**src/rtl/router_pkg.sv**
```systemverilog
// router_pkg: shared router sizes, VC lock state and requester-index split
package router_pkg;
  localparam int NUM_IN = 5;
  localparam int NUM_VC = 2;
  localparam int IDX_W = 3;
  localparam int VC_W = 1;
  localparam int NUM_REQ = NUM_IN * NUM_VC;
  localparam int REQ_W = $clog2(NUM_REQ);
  typedef enum logic {FREE, OWNED} lock_e;
  typedef struct packed {
    logic [IDX_W-1:0] in;
    logic [VC_W-1:0] vc;
  } req_split_t;
  function automatic req_split_t split_req(input logic [REQ_W-1:0] r);
    split_req.in = IDX_W'(r / REQ_W'(NUM_VC));
    split_req.vc = VC_W'(r % REQ_W'(NUM_VC));
  endfunction
endpackage

```
**src/rtl/out_port_allocator_if.sv**
```systemverilog
// out_port_allocator_if: requests in, grant/crossbar select and VC locks out
interface out_port_allocator_if;
  import router_pkg::*;
  logic [NUM_REQ-1:0] REQ;
  logic [NUM_REQ-1:0] TAIL;
  logic [NUM_VC-1:0] VC_RDY;
  logic [NUM_REQ-1:0] GNT;
  logic GNT_VLD;
  logic [IDX_W-1:0] SEL_IN;
  logic SEL_VC;
  logic [NUM_VC-1:0] OLCK;
  modport master (output REQ, TAIL, VC_RDY, input GNT, GNT_VLD, SEL_IN, SEL_VC, OLCK);
  modport slave (input REQ, TAIL, VC_RDY, output GNT, GNT_VLD, SEL_IN, SEL_VC, OLCK);
endinterface

```
**src/rtl/rr_arbiter.sv**
```systemverilog
// rr_arbiter: combinational round-robin pick of the first eligible bit at or after ptr
module rr_arbiter #(
  parameter int N = 10,
  parameter int W = $clog2(N)
) (
  input  logic [N-1:0] elig,
  input  logic [W-1:0] ptr,
  output logic [N-1:0] gnt,
  output logic [W-1:0] idx
);
  localparam logic [W:0] NW = (W+1)'(N);
  localparam logic [N-1:0] ONE = {{(N-1){1'b0}}, 1'b1};
  logic [2*N-1:0] dbl;
  logic [N-1:0] rot;
  logic [W-1:0] off;
  logic [W:0] sum;
  logic hit;
  // rotate so ptr is bit 0, take the lowest set bit, rotate the index back
  always_comb begin
    dbl = {elig, elig} >> ptr;
    rot = dbl[N-1:0];
    off = '0;
    hit = 1'b0;
    for (int i = N - 1; i >= 0; i--) begin
      if (rot[i]) begin
        off = W'(i);
        hit = 1'b1;
      end
    end
    sum = {1'b0, ptr} + {1'b0, off};
    idx = hit ? (sum >= NW ? W'(sum - NW) : W'(sum)) : '0;
    gnt = hit ? ONE << idx : '0;
  end
endmodule

```
**src/rtl/out_port_allocator.sv**
```systemverilog
// out_port_allocator: round-robin switch/VC allocator with per-VC wormhole locks
module out_port_allocator
  import router_pkg::*;
(
  input logic clk,
  input logic RST,
  out_port_allocator_if.slave bus
);
  lock_e state_q [NUM_VC];
  lock_e state_d [NUM_VC];
  logic [IDX_W-1:0] owner_q [NUM_VC];
  logic [IDX_W-1:0] owner_d [NUM_VC];
  logic [REQ_W-1:0] ptr_q, ptr_d;
  logic [NUM_REQ-1:0] elig, arb_gnt;
  logic [REQ_W-1:0] arb_idx;
  req_split_t s, win;
  // a requester may compete only if its VC has space and is free or already held by its input
  always_comb begin
    s = '0;
    elig = '0;
    for (int r = 0; r < NUM_REQ; r++) begin
      s = split_req(REQ_W'(r));
      elig[r] = bus.REQ[r] & bus.VC_RDY[s.vc] & (state_q[s.vc] == FREE || owner_q[s.vc] == s.in);
    end
  end
  rr_arbiter #(.N(NUM_REQ), .W(REQ_W)) u_arb (
    .elig(elig),
    .ptr (ptr_q),
    .gnt (arb_gnt),
    .idx (arb_idx)
  );
  // grant outputs (forced idle in reset) and lock/owner/pointer next state
  always_comb begin
    win = split_req(arb_idx);
    bus.GNT = RST ? '0 : arb_gnt;
    bus.GNT_VLD = |bus.GNT;
    bus.SEL_IN = bus.GNT_VLD ? win.in : '0;
    bus.SEL_VC = bus.GNT_VLD ? win.vc : 1'b0;
    state_d = state_q;
    owner_d = owner_q;
    ptr_d = ptr_q;
    for (int v = 0; v < NUM_VC; v++) bus.OLCK[v] = state_q[v] == OWNED;
    if (bus.GNT_VLD) begin
      ptr_d = arb_idx == REQ_W'(NUM_REQ - 1) ? '0 : arb_idx + 1'b1;
      state_d[win.vc] = bus.TAIL[arb_idx] ? FREE : OWNED;
      owner_d[win.vc] = win.in;
    end
  end
  // state registers
  always_ff @(posedge clk) begin
    if (RST) begin
      state_q <= '{default: FREE};
      owner_q <= '{default: '0};
      ptr_q <= '0;
    end else begin
      state_q <= state_d;
      owner_q <= owner_d;
      ptr_q <= ptr_d;
    end
  end
endmodule

```
**src/flat_wrapper.sv**
```systemverilog
// flat-port wrapper written by rule: the top's interface ports become plain ports
module out_port_allocator_flat import router_pkg::*;
  (clk, RST, bus_REQ, bus_TAIL, bus_VC_RDY, bus_GNT, bus_GNT_VLD, bus_SEL_IN, bus_SEL_VC, bus_OLCK);
  out_port_allocator_if bus_i ();
  input logic clk;
  input logic RST;
  input wire logic [$bits(bus_i.REQ)-1:0] bus_REQ;
  input wire logic [$bits(bus_i.TAIL)-1:0] bus_TAIL;
  input wire logic [$bits(bus_i.VC_RDY)-1:0] bus_VC_RDY;
  output wire logic [$bits(bus_i.GNT)-1:0] bus_GNT;
  output wire logic [$bits(bus_i.GNT_VLD)-1:0] bus_GNT_VLD;
  output wire logic [$bits(bus_i.SEL_IN)-1:0] bus_SEL_IN;
  output wire logic [$bits(bus_i.SEL_VC)-1:0] bus_SEL_VC;
  output wire logic [$bits(bus_i.OLCK)-1:0] bus_OLCK;
  assign bus_i.REQ = bus_REQ;
  assign bus_i.TAIL = bus_TAIL;
  assign bus_i.VC_RDY = bus_VC_RDY;
  assign bus_GNT = bus_i.GNT;
  assign bus_GNT_VLD = bus_i.GNT_VLD;
  assign bus_SEL_IN = bus_i.SEL_IN;
  assign bus_SEL_VC = bus_i.SEL_VC;
  assign bus_OLCK = bus_i.OLCK;
  out_port_allocator u_core (.clk(clk), .RST(RST), .bus(bus_i));
endmodule
```
**config.mk**
```make
export PLATFORM = asap7
export DESIGN_NAME = out_port_allocator_flat
export DESIGN_NICKNAME = d
export VERILOG_FILES = /design/src/rtl/router_pkg.sv /design/src/rtl/out_port_allocator_if.sv /design/src/rtl/rr_arbiter.sv /design/src/rtl/out_port_allocator.sv /design/src/flat_wrapper.sv
export SDC_FILE = /design/constraint.sdc
export NUM_CORES = 1
export LEC_CHECK = 0
export ABC_AREA = 0
export BUFFER_PORTS_ARGS = -buffer_cell BUFx2_ASAP7_75t_R
export CAP_MARGIN = 15
export CORE_UTILIZATION = 35
export CORNER = TC
export CTS_BUF_LIST = BUFx2_ASAP7_75t_R
export CTS_CLUSTER_DIAMETER = 5
export DETAILED_ROUTE_END_ITERATION = 16
export GPL_ROUTABILITY_DRIVEN = 0
export PLACE_DENSITY = 0.55
export SLEW_MARGIN = 10
export SYNTH_ARGS = -nofsm -noshare
export SYNTH_HDL_FRONTEND = slang
export SYNTH_SLANG_ARGS = --single-unit
```
**constraint.sdc**
```tcl
# times in ps, capacitances in fF
create_clock -name clk -period 1355 [get_ports clk]
set_clock_uncertainty 10 [all_clocks]
set_input_delay 271 -clock clk [delete_from_list [all_inputs] [get_ports clk]]
set_output_delay 271 -clock clk [all_outputs]
set_load 1 [all_outputs]
```
## Word level (Yosys, flattened, before mapping)

Cells that the tools add are included.

- $add $sub $neg: 3
- Magnitude comparators: 4
- Equal/unequal tests: 9
- Shifts and indexed selects: 2
- Mux-type cells: 36
- Bitwise logic cells: 23
- Reduce and logical (&&, ||, !) cells: 14

Operator list:

| cell | count |
|---|---|
| 2-to-1 mux 4 bit | 13 |
| bitwise AND 1 bit | 20 |
| 2-to-1 mux 10 bit | 2 |
| >> shifter 20 x 4 -> 10 bit | 1 |
| 2-to-1 mux 1 bit | 14 |
| == test 3 x 2 -> 1 bit (second input constant) | 4 |
| logical OR 1 bit | 10 |
| OR reduction 10 bit | 1 |
| << shifter 1 x 4 -> 10 bit (first input constant) | 1 |
| bitwise mux 6 bit | 1 |
| == test 3 x 1 -> 1 bit (second input constant) | 2 |
| == test 3 bit (second input constant) | 2 |
| zero test 3 bit | 2 |
| 2-to-1 mux 3 bit | 2 |
| adder 4 x 4 -> 5 bit | 1 |
| >= comparator 5 x 4 -> 1 bit (second input constant) | 1 |
| < comparator 4 x 5 -> 1 bit (second input constant) | 1 |
| adder 4 x 1 -> 4 bit (second input constant) | 1 |
| binary-select mux 1 bit (select 4 bit) | 1 |
| == test 4 bit (second input constant) | 1 |
| subtractor 4 bit (second input constant) | 1 |
| demux 3 bit (select 1 bit) | 1 |
| bitwise mux 2 bit | 1 |
| >= comparator 2 bit (second input constant) | 1 |
| other kinds (5) | 6 |

- Bits in registers: 12
- Output and inout bits: 17
- Word-level logic and storage cells: 96

## Logic depth before layout (Yosys ltp)

Gate-level depths: netlist of run 1.

- Word-level depth: 24
- Mapped depth: 22
- Mapped depth without buffers: 19

## Hierarchy

From an unflattened synthesis of run 1, not the netlist that was laid out.

- Cells, all modules: 321
- Area total of the unflattened synthesis: 35.575 um2

By module, submodules not included:

| module | times used | cells an instance | area each (um2) |
|---|---|---|---|
| rr_arbiter | 1 | 198 | 21.943 |
| out_port_allocator | 1 | 123 | 13.632 |

## Least setup slack after synthesis of run 1

OpenSTA, ideal clock, no wires.

- Path type: in2out
- From: input bus_VC_RDY[0]
- To: output bus_GNT[0]
- Data arrival time: 862.9 ps
- Required time: 1074.0 ps
- Slack: 211.1 ps
- Stages on the path: 18
- Path buffers: 2
- Path through: BUFx2 > AND3x1 > AO221x1 > OA211x2 > AOI211x1 > OA211x2 > BUFx6f > OA211x2 > OA21x2 > OR3x1 > MAJx2 > MAJx2 > FAx1 > NOR2x1 > OR3x1 > AND2x2 > OR3x1 > NOR2x1

- Word-level cells in the longest chain between the ends: 20
- Elaborated cells on any way between the ends: 39
- Those cells by class: add/sub: 2; order compare: 1; shift: 2; mux: 24; bitwise: 10

RTL lines:

| item | RTL line | RTL |
|---|---|---|
| start: declaration | flat_wrapper.sv:9 | `input wire logic [$bits(bus_i.VC_RDY)-1:0] bus_VC_RDY;` |
| bitwise AND 1 bit (2 in a row) | out_port_allocator.sv:23 | `elig[r] = bus.REQ[r] & bus.VC_RDY[s.vc] & (state_q[s.vc] == FREE \|\| owner_q[s.vc] == s.in);` |
| >> shifter 20 x 4 -> 10 bit * | rr_arbiter.sv:20 | `dbl = {elig, elig} >> ptr;` |
| 2-to-1 mux 4 bit (10 in a row) | rr_arbiter.sv:25 | `if (rot[i]) begin` |
| adder 4 x 4 -> 5 bit | rr_arbiter.sv:30 | `sum = {1'b0, ptr} + {1'b0, off};` |
| subtractor 4 bit / >= comparator 5 x 4 -> 1 bit (equally long branches) | rr_arbiter.sv:31 | `idx = hit ? (sum >= NW ? W'(sum - NW) : W'(sum)) : '0;` |
| 2-to-1 mux 4 bit (2 in a row) | rr_arbiter.sv:31 |  |
| << shifter 1 x 4 -> 10 bit | rr_arbiter.sv:32 | `gnt = hit ? ONE << idx : '0;` |
| 2-to-1 mux 10 bit * | rr_arbiter.sv:32 |  |
| 2-to-1 mux 10 bit * | out_port_allocator.sv:35 | `bus.GNT = RST ? '0 : arb_gnt;` |
| end: declaration | flat_wrapper.sv:10 | `output wire logic [$bits(bus_i.GNT)-1:0] bus_GNT;` |

Mark *: on every way between the ends. The rest lies on a longest branch, timed or not.

## Worst setup path after layout of run 1

- From: input bus_VC_RDY[0]
- To: output bus_GNT[1]

Same word-level chain as after synthesis.

==> results of run 1 <==
through the flow:
step	hold WS, ps	setup slack (ps)	area, um^2
finish	65.45	157.6	40.21
global route	69.01	141.7	40.21
CTS	66.08	163.8	40.21
detailed placement	66.57	164.1	39.93
global placement	64.91	173.2	39.93
floorplan	57.32	211.1	36.86
cell usage in the layout, fill, tap and decap left out, types with 3 or more instances in the layout:
cell | netlist | routed
AND3x1 | 25 | 25
NAND2x1 | 16 | 16
BUFx2 | 13 | 43
OAI21x1 | 7 | 7
OR3x1 | 12 | 12
OR2x2 | 8 | 8
INVx1 | 23 | 23
AOI211x1 | 8 | 8
NAND3x1 | 4 | 4
AND4x1 | 10 | 10
NOR2x1 | 14 | 14
AO32x1 | 6 | 6
OR4x1 | 3 | 3
AND2x2 | 21 | 21
OA211x2 | 17 | 17
OA31x2 | 4 | 4
AND3x2 | 3 | 3
AO211x2 | 11 | 11
AO221x1 | 14 | 14
AO31x2 | 10 | 10
OA21x2 | 11 | 11
AO22x1 | 4 | 4
AO21x1 | 17 | 17
AOI22x1 | 5 | 5
DFFHQNx1 | 12 | 12
AOI221x1 | 3 | 3
synth_stat cells (all sizes together), types with 7 or more instances:
| cell | n | share of area (%) |
|---|---|---|
| NAND2 | 16 | 3.8 |
| OAI21 | 7 | 2.2 |
| AND2 | 21 | 5.0 |
| DFFHQN | 12 | 9.5 |
| OR3 | 12 | 2.8 |
| AO211 | 11 | 7.0 |
| BUF | 20 | 5.7 |
| AO221 | 14 | 5.5 |
| AND4 | 12 | 3.4 |
| AO21 | 19 | 4.6 |
| OR2 | 8 | 1.9 |
| NOR2 | 14 | 3.3 |
| OA21 | 11 | 3.0 |
| AND3 | 28 | 6.8 |
| AO31 | 10 | 6.3 |
| AOI211 | 8 | 3.8 |
| OA211 | 17 | 5.4 |
| INV | 24 | 3.0 |
path summary, 6_finish.rpt:
kind                      from            endpoint  slack [ps]  depth (start not counted)
max              bus_VC_RDY[0]          bus_GNT[1]         158                         18
max reg2reg    u_core.ptr_q[2]  u_core.bus.OLCK[1]         518                         18
min          u_core.owner_q[0]   u_core.owner_q[0]          65                          1
min reg2reg  u_core.owner_q[0]   u_core.owner_q[0]          65                          1
logic make-up after synthesis:
group	after synthesis
AOI/OAI and AO/OA	122
xor gates and xnor gates	3
adders and majority gates	4
buffers and inverters	44
DFF	12
and+or+nand+nor	120
routing by layer:
layer | part of all wire, % | up-vias
M3 | 52 | 169
M6 | 0 | 0
M2 | 39 | 1726
M5 | 2.7 | 0
M7 | 0 | -
M4 | 6.6 | 34
M1 | - | 1225
state kept, by name, indices dropped and copies added, names as in the netlist:
name             count
u_core.bus.OLCK      2
u_core.owner_q       6
u_core.ptr_q         4
area by class of cell:
| class | count | area, um^2 | area share (%) |
|---|---|---|---|
| Clock inverter | 1 | 0.05832 | 0.1450 |
| Sequential cell | 12 | 3.499 | 8.702 |
| Tap cell | 74 | 2.158 | 5.366 |
| Multi-Input combinational cell | 249 | 30.15 | 74.98 |
| Inverter | 24 | 1.123 | 2.792 |
| Clock buffer | 3 | 0.2187 | 0.5439 |
| Timing Repair Buffer | 41 | 3.003 | 7.469 |
worst max-delay path, cell delays in order:
cell,delay (ps)
BUFx2,30
AND3x1,39
AO221x1,43
OA211x2,37
AOI211x1,11
OA211x2,50
OA211x2,35
OA21x2,24
OR3x1,40
MAJx2,36
MAJx2,30
FAx1,78
NOR2x1,37
OR3x1,47
AND2x2,31
OR3x1,41
NOR2x1,14
BUFx2,20
==> flow_summary_export.csv, run 1 <==
group,metric,value,unit
finish,instances_no_fill,404,
synthesis,synth_area,36.86,um^2
finish,fin_util,39.44,%
finish,antenna_cells,0,
global_route,m2_usage,15.96,%
sta,hold_viol_final,0,
worst_setup_path,cp-start-kind,"input port",
die,start_util,36.15,%
clock_network,cts_resized,0,
route,drt_iter0_markers,114,
min_path,hold_path.class,"register to register",
synthesis,synth-compound-area-share,48.30,%
die,ioPinCount,41,
global_route,grt.busiest_layer,"M2",
worst_setup_path,required,1074,ps
clock_network,cts_sinks,12,
synthesis,yosys.area_share.simple,30.34,%
clock_network,clockRootBuffer,"BUFx2",
clock_network,cts_hold_buf,0,
worst_setup_path,cp_max_fo,11,
route,first_pass_iters,4,
route,wire_per_inst,2.183,um
global_route,m4_usage,1.176,%
outcome,status,"completed",
synthesis,synth-xor-area-share,1.345,%
synthesis,yosys_register_bits,12,
route,dr_wl_m3,457,um
worst_setup_path,cp.arrival,916,ps
die,rows,37,
clock_network,clk_latency,41,ps
global_route,grt_pass1_vias,2838,
finish,n_fill_cell,538,
sta,fin_crit_sh,88.37,%
clock_network,numCtsBuffers,3,
placement,portBuffers,40,
global_route,grt_usage,6.884,%
worst_setup_path,timing_worst_setup_path_type,"input port to output port",
synthesis,synth_comb_area_leader,"compound AO/OA/AOI/OAI gates",
clock_network,cts_setup_buffers,0,
global_route,grt_first_pass_wirelength,1378,um
route,m4WireLength,58,um
finish,final_nets,357,
die,dieArea,150.4,um^2
flow_run,drv_cap,0,
worst_setup_path,end_kind,"output port",
synthesis,ys_warn_count,1,
synthesis,synthArstFlopShare,0,%
sta,rsz0062_at_grt,"false",
sta,maxClockFrequency,835.1,MHz
global_route,use_m3,14.70,%
die,core,102.0,um^2
die,die_w,12.26,um
sta,worst_slew_pin_slew,170.8,ps
sta,slew_viol_final,0,
placement,dp_hpwl,715,um
clock_network,cts.htree.levels,1,
finish,syn_to_final_growth,9.099,%
synthesis,synth_ff_type,"DFFHQNx1",
route,drtAntennaViolNets,0,
synthesis,ys_seq_area_share,9.494,%
synthesis,syn_nets,331,
placement,dp.cells,400,
synthesis,netlist_instances,305,
route,drc,0,
global_route,grt_max_degree,23,
finish,drive_gt1_share,42.73,%
clock_network,tritoncts,"done",
route,num_vias,3154,
route,vias_per_cell,7.807,
sta,setup_viol,0,
clock_network,clk_pin_slew_worst_paths,23,ps
global_route,grt_overflow,0,
clock_network,clockBufferDepth,2,
route,wl_m2,342,um
route,drt-total-wl,882,um
sta,fin_crit,1197,ps
synthesis,synth_fa_ha_area_share,1.820,%
synthesis,synth.distinct_cells,41,
die,die_h,12.26,um
synthesis,postSynthAreaPerCell,0.1208,um^2
sta,setup_tns,0,ps
sta,slew_headroom,46.63,%
Power of run 1 is not shown: default switching activity piles up to over one toggle a cycle in this logic, so the estimate is an artifact.
==> run 2, diff against run 1 <==
Settings changed: CORE_UTILIZATION 35 to 45, PLACE_DENSITY 0.55 to 0.67.
==> run 2 against run 1 <==
Compared with the run above:
- die area is 19% lower
- sequential share of layout area increased by 0.070 points
- non-clock buffer count down 1
- utilization rose by 10 points
- wire length down 8.0%
- global-route usage rose by 1.1 points
- maximum frequency hardly changed
- cell area is 0.80% lower
- highest routed layer unchanged
==> flow_summary_export.csv, run 2 (same netlist as run 1, synthesis figures left out) <==
group,metric,value,unit
outcome,status,"completed",
sta,fin_crit_sh,88.29,%
sta,maxClockFrequency,835.9,MHz
worst_setup_path,cp_max_fo,11,
die,die_w,11.05,um
route,vias_per_cell,7.792,
worst_setup_path,cp_cell_sequence,"BUFx2 -> AND3x1 -> AO221x1 -> OA211x2 -> AOI211x1 -> OA211x2 -> OA211x2 -> OA21x2 -> OR3x1 -> MAJx2 -> MAJx2 -> FAx1 -> NOR2x1 -> OR3x1 -> AND2x2 -> OR3x1 -> NOR2x1 -> BUFx2",
worst_setup_path,timing_worst_setup_path_type,"input port to output port",
finish,syn_to_final_growth,8.229,%
route,wire_per_inst,2.053,um
route,first_pass_iters,4,
sta,slew_headroom,38.91,%
finish,mostFrequentLayoutCell,"BUFx2",
worst_setup_path,cp-start-kind,"input port",
clock_network,cts_setup_buffers,0,
finish,n_fill_cell,451,
finish,largest_register_ffs,6,
die,core,80.35,um^2
placement,dp_hpwl,660.7,um
route,drc,0,
worst_setup_path,end_kind,"output port",
finish,final_cell_mix,"43 x BUFx2, 25 x AND3x1, 23 x INVx1, 21 x AND2x2",
worst_setup_path,cp_slowest_stage_delay,79,ps
clock_network,cts_hold_buf,0,
sta,hold_viol_final,0,
clock_network,clk_latency,41,ps
finish,regMostFlops,"u_core.owner_q",
clock_network,cts.htree.levels,1,
placement,portBuffers,40,
placement,dp.cells,391,
die,dieArea,122.1,um^2
global_route,grt_usage,7.948,%
clock_network,clockBufferDepth,2,
clock_network,numCtsBuffers,3,
clock_network,cts_resized,0,
min_path,hold_path.class,"register to register",
sta,rsz0062_at_grt,"false",
clock_network,clk_pin_slew_worst_paths,24,ps
clock_network,tritoncts,"done",
finish,instances_no_fill,395,
die,start_util,45.87,%
worst_setup_path,cp.arrival,915,ps
route,drtAntennaViolNets,0,
die,die_h,11.05,um
global_route,grt_max_degree,24,
worst_setup_path,required,1074,ps
sta,fin_crit,1196,ps
clock_network,cts_sinks,12,
finish,final_nets,356,
global_route,grt_first_pass_wirelength,1309,um
route,num_vias,3078,
sta,setup_viol,0,
global_route,grt_overflow,0,
route,drt_iter0_markers,124,
die,rows,33,
worst_setup_path,slowest_stage,"FAx1",
sta,setup_tns,0,ps
global_route,grt_pass1_vias,2818,
sta,slew_viol_final,0,
clock_network,clockRootBuffer,"BUFx2",
die,ioPinCount,41,
sta,worst_slew_pin_slew,195.5,ps
flow_run,drv_cap,0,
finish,drive_gt1_share,42.55,%
finish,antenna_cells,0,
route,drt-total-wl,811,um
-- run 2: path summary, 6_finish.rpt --
path	startpoint	end	slack (ps)	cells after the start
worst min-delay path	u_core.owner_q[0]	u_core.owner_q[0]	64	1
worst min register to register	u_core.owner_q[0]	u_core.owner_q[0]	64	1
worst max register to register	u_core.ptr_q[1]	u_core.ptr_q[1]	491	18
worst max-delay path	bus_VC_RDY[0]	bus_GNT[1]	159	18
-- run 2: area by class of cell --
cell class | instances | area, um^2 | share of cell area, %
clock buffers | 3 | 0.2187 | 0.5482
clock inverters | 1 | 0.05832 | 0.1462
inverters | 24 | 1.123 | 2.814
multi-input cells | 249 | 30.15 | 75.58
flip-flops and latches | 12 | 3.499 | 8.772
well taps | 66 | 1.925 | 4.825
repair buffers | 40 | 2.916 | 7.310
-- run 2: stage by stage --
step | hold slack, ps | setup WS, ps | area (um^2) | utilization, %
final | 64.47 | 158.7 | 39.89 | 49.65
after floorplan | 57.32 | 211.1 | 36.86 | -
after global routing | 69.12 | 138.2 | 39.89 | 49.65
after global placement | 62.63 | 170.9 | 39.61 | 49.30
after detailed placement | 62.96 | 165.3 | 39.61 | 49.30
after CTS | 63.94 | 163.9 | 39.89 | 49.65
-- run 2: metal layers --
metal	wire, um	vias up	global-route usage (%)	part of all wire (%)
M5	26	0	1.297	3.2
M6	0	0	0	0
M7	0	-	0	0
M3	410	177	17.19	51
M1	-	1224	-	-
M2	306	1640	18.33	38
M4	66	37	1.281	8.1
-- run 2: worst max-delay path, delay by kind of cell --
family          cells  cell delay [ps]
simple gates        7              245
compound gates      6              200
fa+ha+maj           3              146
buf+inv             2               49
Power of run 2 is left out for the same reason.
==> run 3, diff against run 2 <==
==> constraint.sdc (replaced) <==
# times in ps, capacitances in fF
create_clock -name clk -period 1440 [get_ports clk]
set_clock_uncertainty 10 [all_clocks]
set_input_delay 72 -clock clk [delete_from_list [all_inputs] [get_ports clk]]
set_output_delay 72 -clock clk [all_outputs]
set_load 1 [all_outputs]
==> run 3 against run 2 <==
Compared with the run above:
- hold slack got worse by 26 ps
- non-clock buffer count did not move
- count of clock-buffer cells in the layout did not move
- flip-flop and latch count did not move
- global-route usage rose by 0.068 points
- cell count did not move
- wire length rose by 0.49%
- die area did not move
- critical path depth did not move
- utilization did not move
- cell area did not move
- critical path type is now register to output port
==> flow_summary_export.csv, run 3 (same netlist as run 1, synthesis figures left out) <==
group,metric,value,unit
outcome,status,"completed",
placement,dp_hpwl,669.7,um
die,rows,33,
sta,slew_viol_final,0,
finish,largest_register_ffs,6,
clock_network,clockBufferDepth,2,
worst_setup_path,path_depth,18,
worst_setup_path,cp_common_cell,"OR3x1",
global_route,grt_first_pass_wirelength,1326,um
finish,final_nets,356,
worst_setup_path,reg2reg_slack,582,ps
placement,dp.cells,391,
worst_setup_path,r2r_start,"u_core.ptr_q[1]",
route,drtAntennaViolNets,0,
die,die_w,11.05,um
die,start_util,45.87,%
worst_setup_path,r2r_end,"u_core.ptr_q[1]",
route,drt_iter0_markers,136,
route,drc,0,
sta,fin_crit,947.6,ps
finish,regMostFlops,"u_core.owner_q",
clock_network,numCtsBuffers,3,
worst_setup_path,crit_start,"u_core.ptr_q[1]",
clock_network,cts_resized,0,
placement,portBuffers,40,
min_path,hold_path.class,"input port to register",
finish,n_fill_cell,430,
sta,maxClockFrequency,1055,MHz
finish,final_cell_mix,"43 x BUFx2, 25 x AND3x1, 23 x INVx1, 21 x AND2x2",
worst_setup_path,cp_slowest_stage_delay,134,ps
worst_setup_path,slowest_stage,"DFFHQNx1",
clock_network,tritoncts,"done",
finish,instances_no_fill,395,
global_route,grt_max_degree,24,
sta,hold_viol_final,0,
clock_network,cts_setup_buffers,0,
worst_setup_path,crit_family,"simple AND/OR/NAND/NOR gates",
worst_setup_path,worst-path-buf-inv,2,
route,first_pass_iters,4,
clock_network,cts_hold_buf,0,
worst_setup_path,end_kind,"output port",
route,wire_per_inst,2.063,um
route,vias_per_cell,7.881,
worst_setup_path,required,1358,ps
route,drt-total-wl,815,um
sta,slew_headroom,41.00,%
flow_run,drv_cap,0,
finish,seq_area,3.499,um^2
finish,multi_input_area,30.15,um^2
sta,setup_tns,0,ps
sta,setup_viol,0,
die,die_h,11.05,um
die,core,80.35,um^2
worst_setup_path,setup.worst_path.end,"bus_GNT[0]",
clock_network,clk_pin_slew_worst_paths,23,ps
die,dieArea,122.1,um^2
finish,mostFrequentLayoutCell,"BUFx2",
route,num_vias,3113,
worst_setup_path,timing_worst_setup_path_type,"register to output port",
sta,rsz0062_at_grt,"false",
global_route,grt_pass1_vias,2975,
global_route,grt_usage,8.016,%
finish,antenna_cells,0,
clock_network,clk_latency,41,ps
global_route,grt_overflow,0,
finish,syn_to_final_growth,8.229,%
sta,fin_crit_sh,65.81,%
clock_network,cts.htree.levels,1,
worst_setup_path,ff2ff_path_depth,18,
worst_setup_path,cp_max_fo,23,
worst_setup_path,cp-start-kind,"register",
clock_network,cts_sinks,12,
sta,worst_slew_pin_slew,188.8,ps
die,ioPinCount,41,
worst_setup_path,cp_cell_sequence,"INVx1 -> NAND2x1 -> AO221x1 -> AND4x2 -> AOI22x1 -> OA211x2 -> OA211x2 -> OA21x2 -> OR3x1 -> MAJx2 -> MAJx2 -> FAx1 -> NOR2x1 -> OR3x1 -> AND2x2 -> OR3x1 -> NOR2x1 -> BUFx2",
clock_network,clockRootBuffer,"BUFx2",
finish,drive_gt1_share,42.55,%
worst_setup_path,cp.arrival,866,ps
## run 3: layer usage
metal	up-vias	share of wire, %	wire [um]	track usage, %
M1	1225	-	-	-
M4	37	8.3	68	1.413
M5	0	3.4	28	1.502
M6	0	0	0	0
M3	194	50	407	17.26
M2	1657	38	312	18.33
M7	-	0	0	0
## run 3: worst min-delay path by stage
stage	slack [ps]	cells past startpoint	to	from
2_1_floorplan	57	1	u_core.owner_q[0]	u_core.owner_q[0]
3_3_place_gp	62	1	u_core.owner_q[0]	u_core.owner_q[0]
3_5_place_dp	64	1	u_core.owner_q[0]	u_core.owner_q[0]
4_1_cts	38	2	u_core.ptr_q[1]	RST
5_1_grt	38	2	u_core.ptr_q[1]	RST
6_report	38	2	u_core.ptr_q[1]	RST
## run 3: cell type report
| cell class | instances | share of cell area, % |
|---|---|---|
| clock buffer | 3 | 0.5482 |
| sequential | 12 | 8.772 |
| inverter | 24 | 2.814 |
| multi-input combinational | 249 | 75.58 |
| clock inverter | 1 | 0.1462 |
| tap | 66 | 4.825 |
| timing repair buffer | 40 | 7.310 |
## run 3: worst register-to-register path: stages (launching register included)
cell	delay, ps
DFFHQNx1	134
INVx1	78
NAND2x1	43
AO221x1	30
AND4x2	44
AOI22x1	15
OA211x2	45
OA211x2	35
OA21x2	24
OR3x1	40
MAJx2	36
MAJx2	31
FAx1	78
NOR2x1	36
AO21x1	36
AO21x2	38
OR4x1	40
OA211x2	37
AOI211x1	15
## run 3: stage by stage
step	hold WS (ps)	setup slack, ps	cell area (um^2)	util [%]
after floorplan	57.32	694.1	36.86	-
after global placement	62.33	562.5	39.61	49.30
after detailed placement	63.59	550.9	39.61	49.30
after CTS	37.89	500.2	39.89	49.65
after global routing	37.92	461.8	39.89	49.65
final	38.03	492.4	39.89	49.65
Power of run 3 is left out for the same reason.
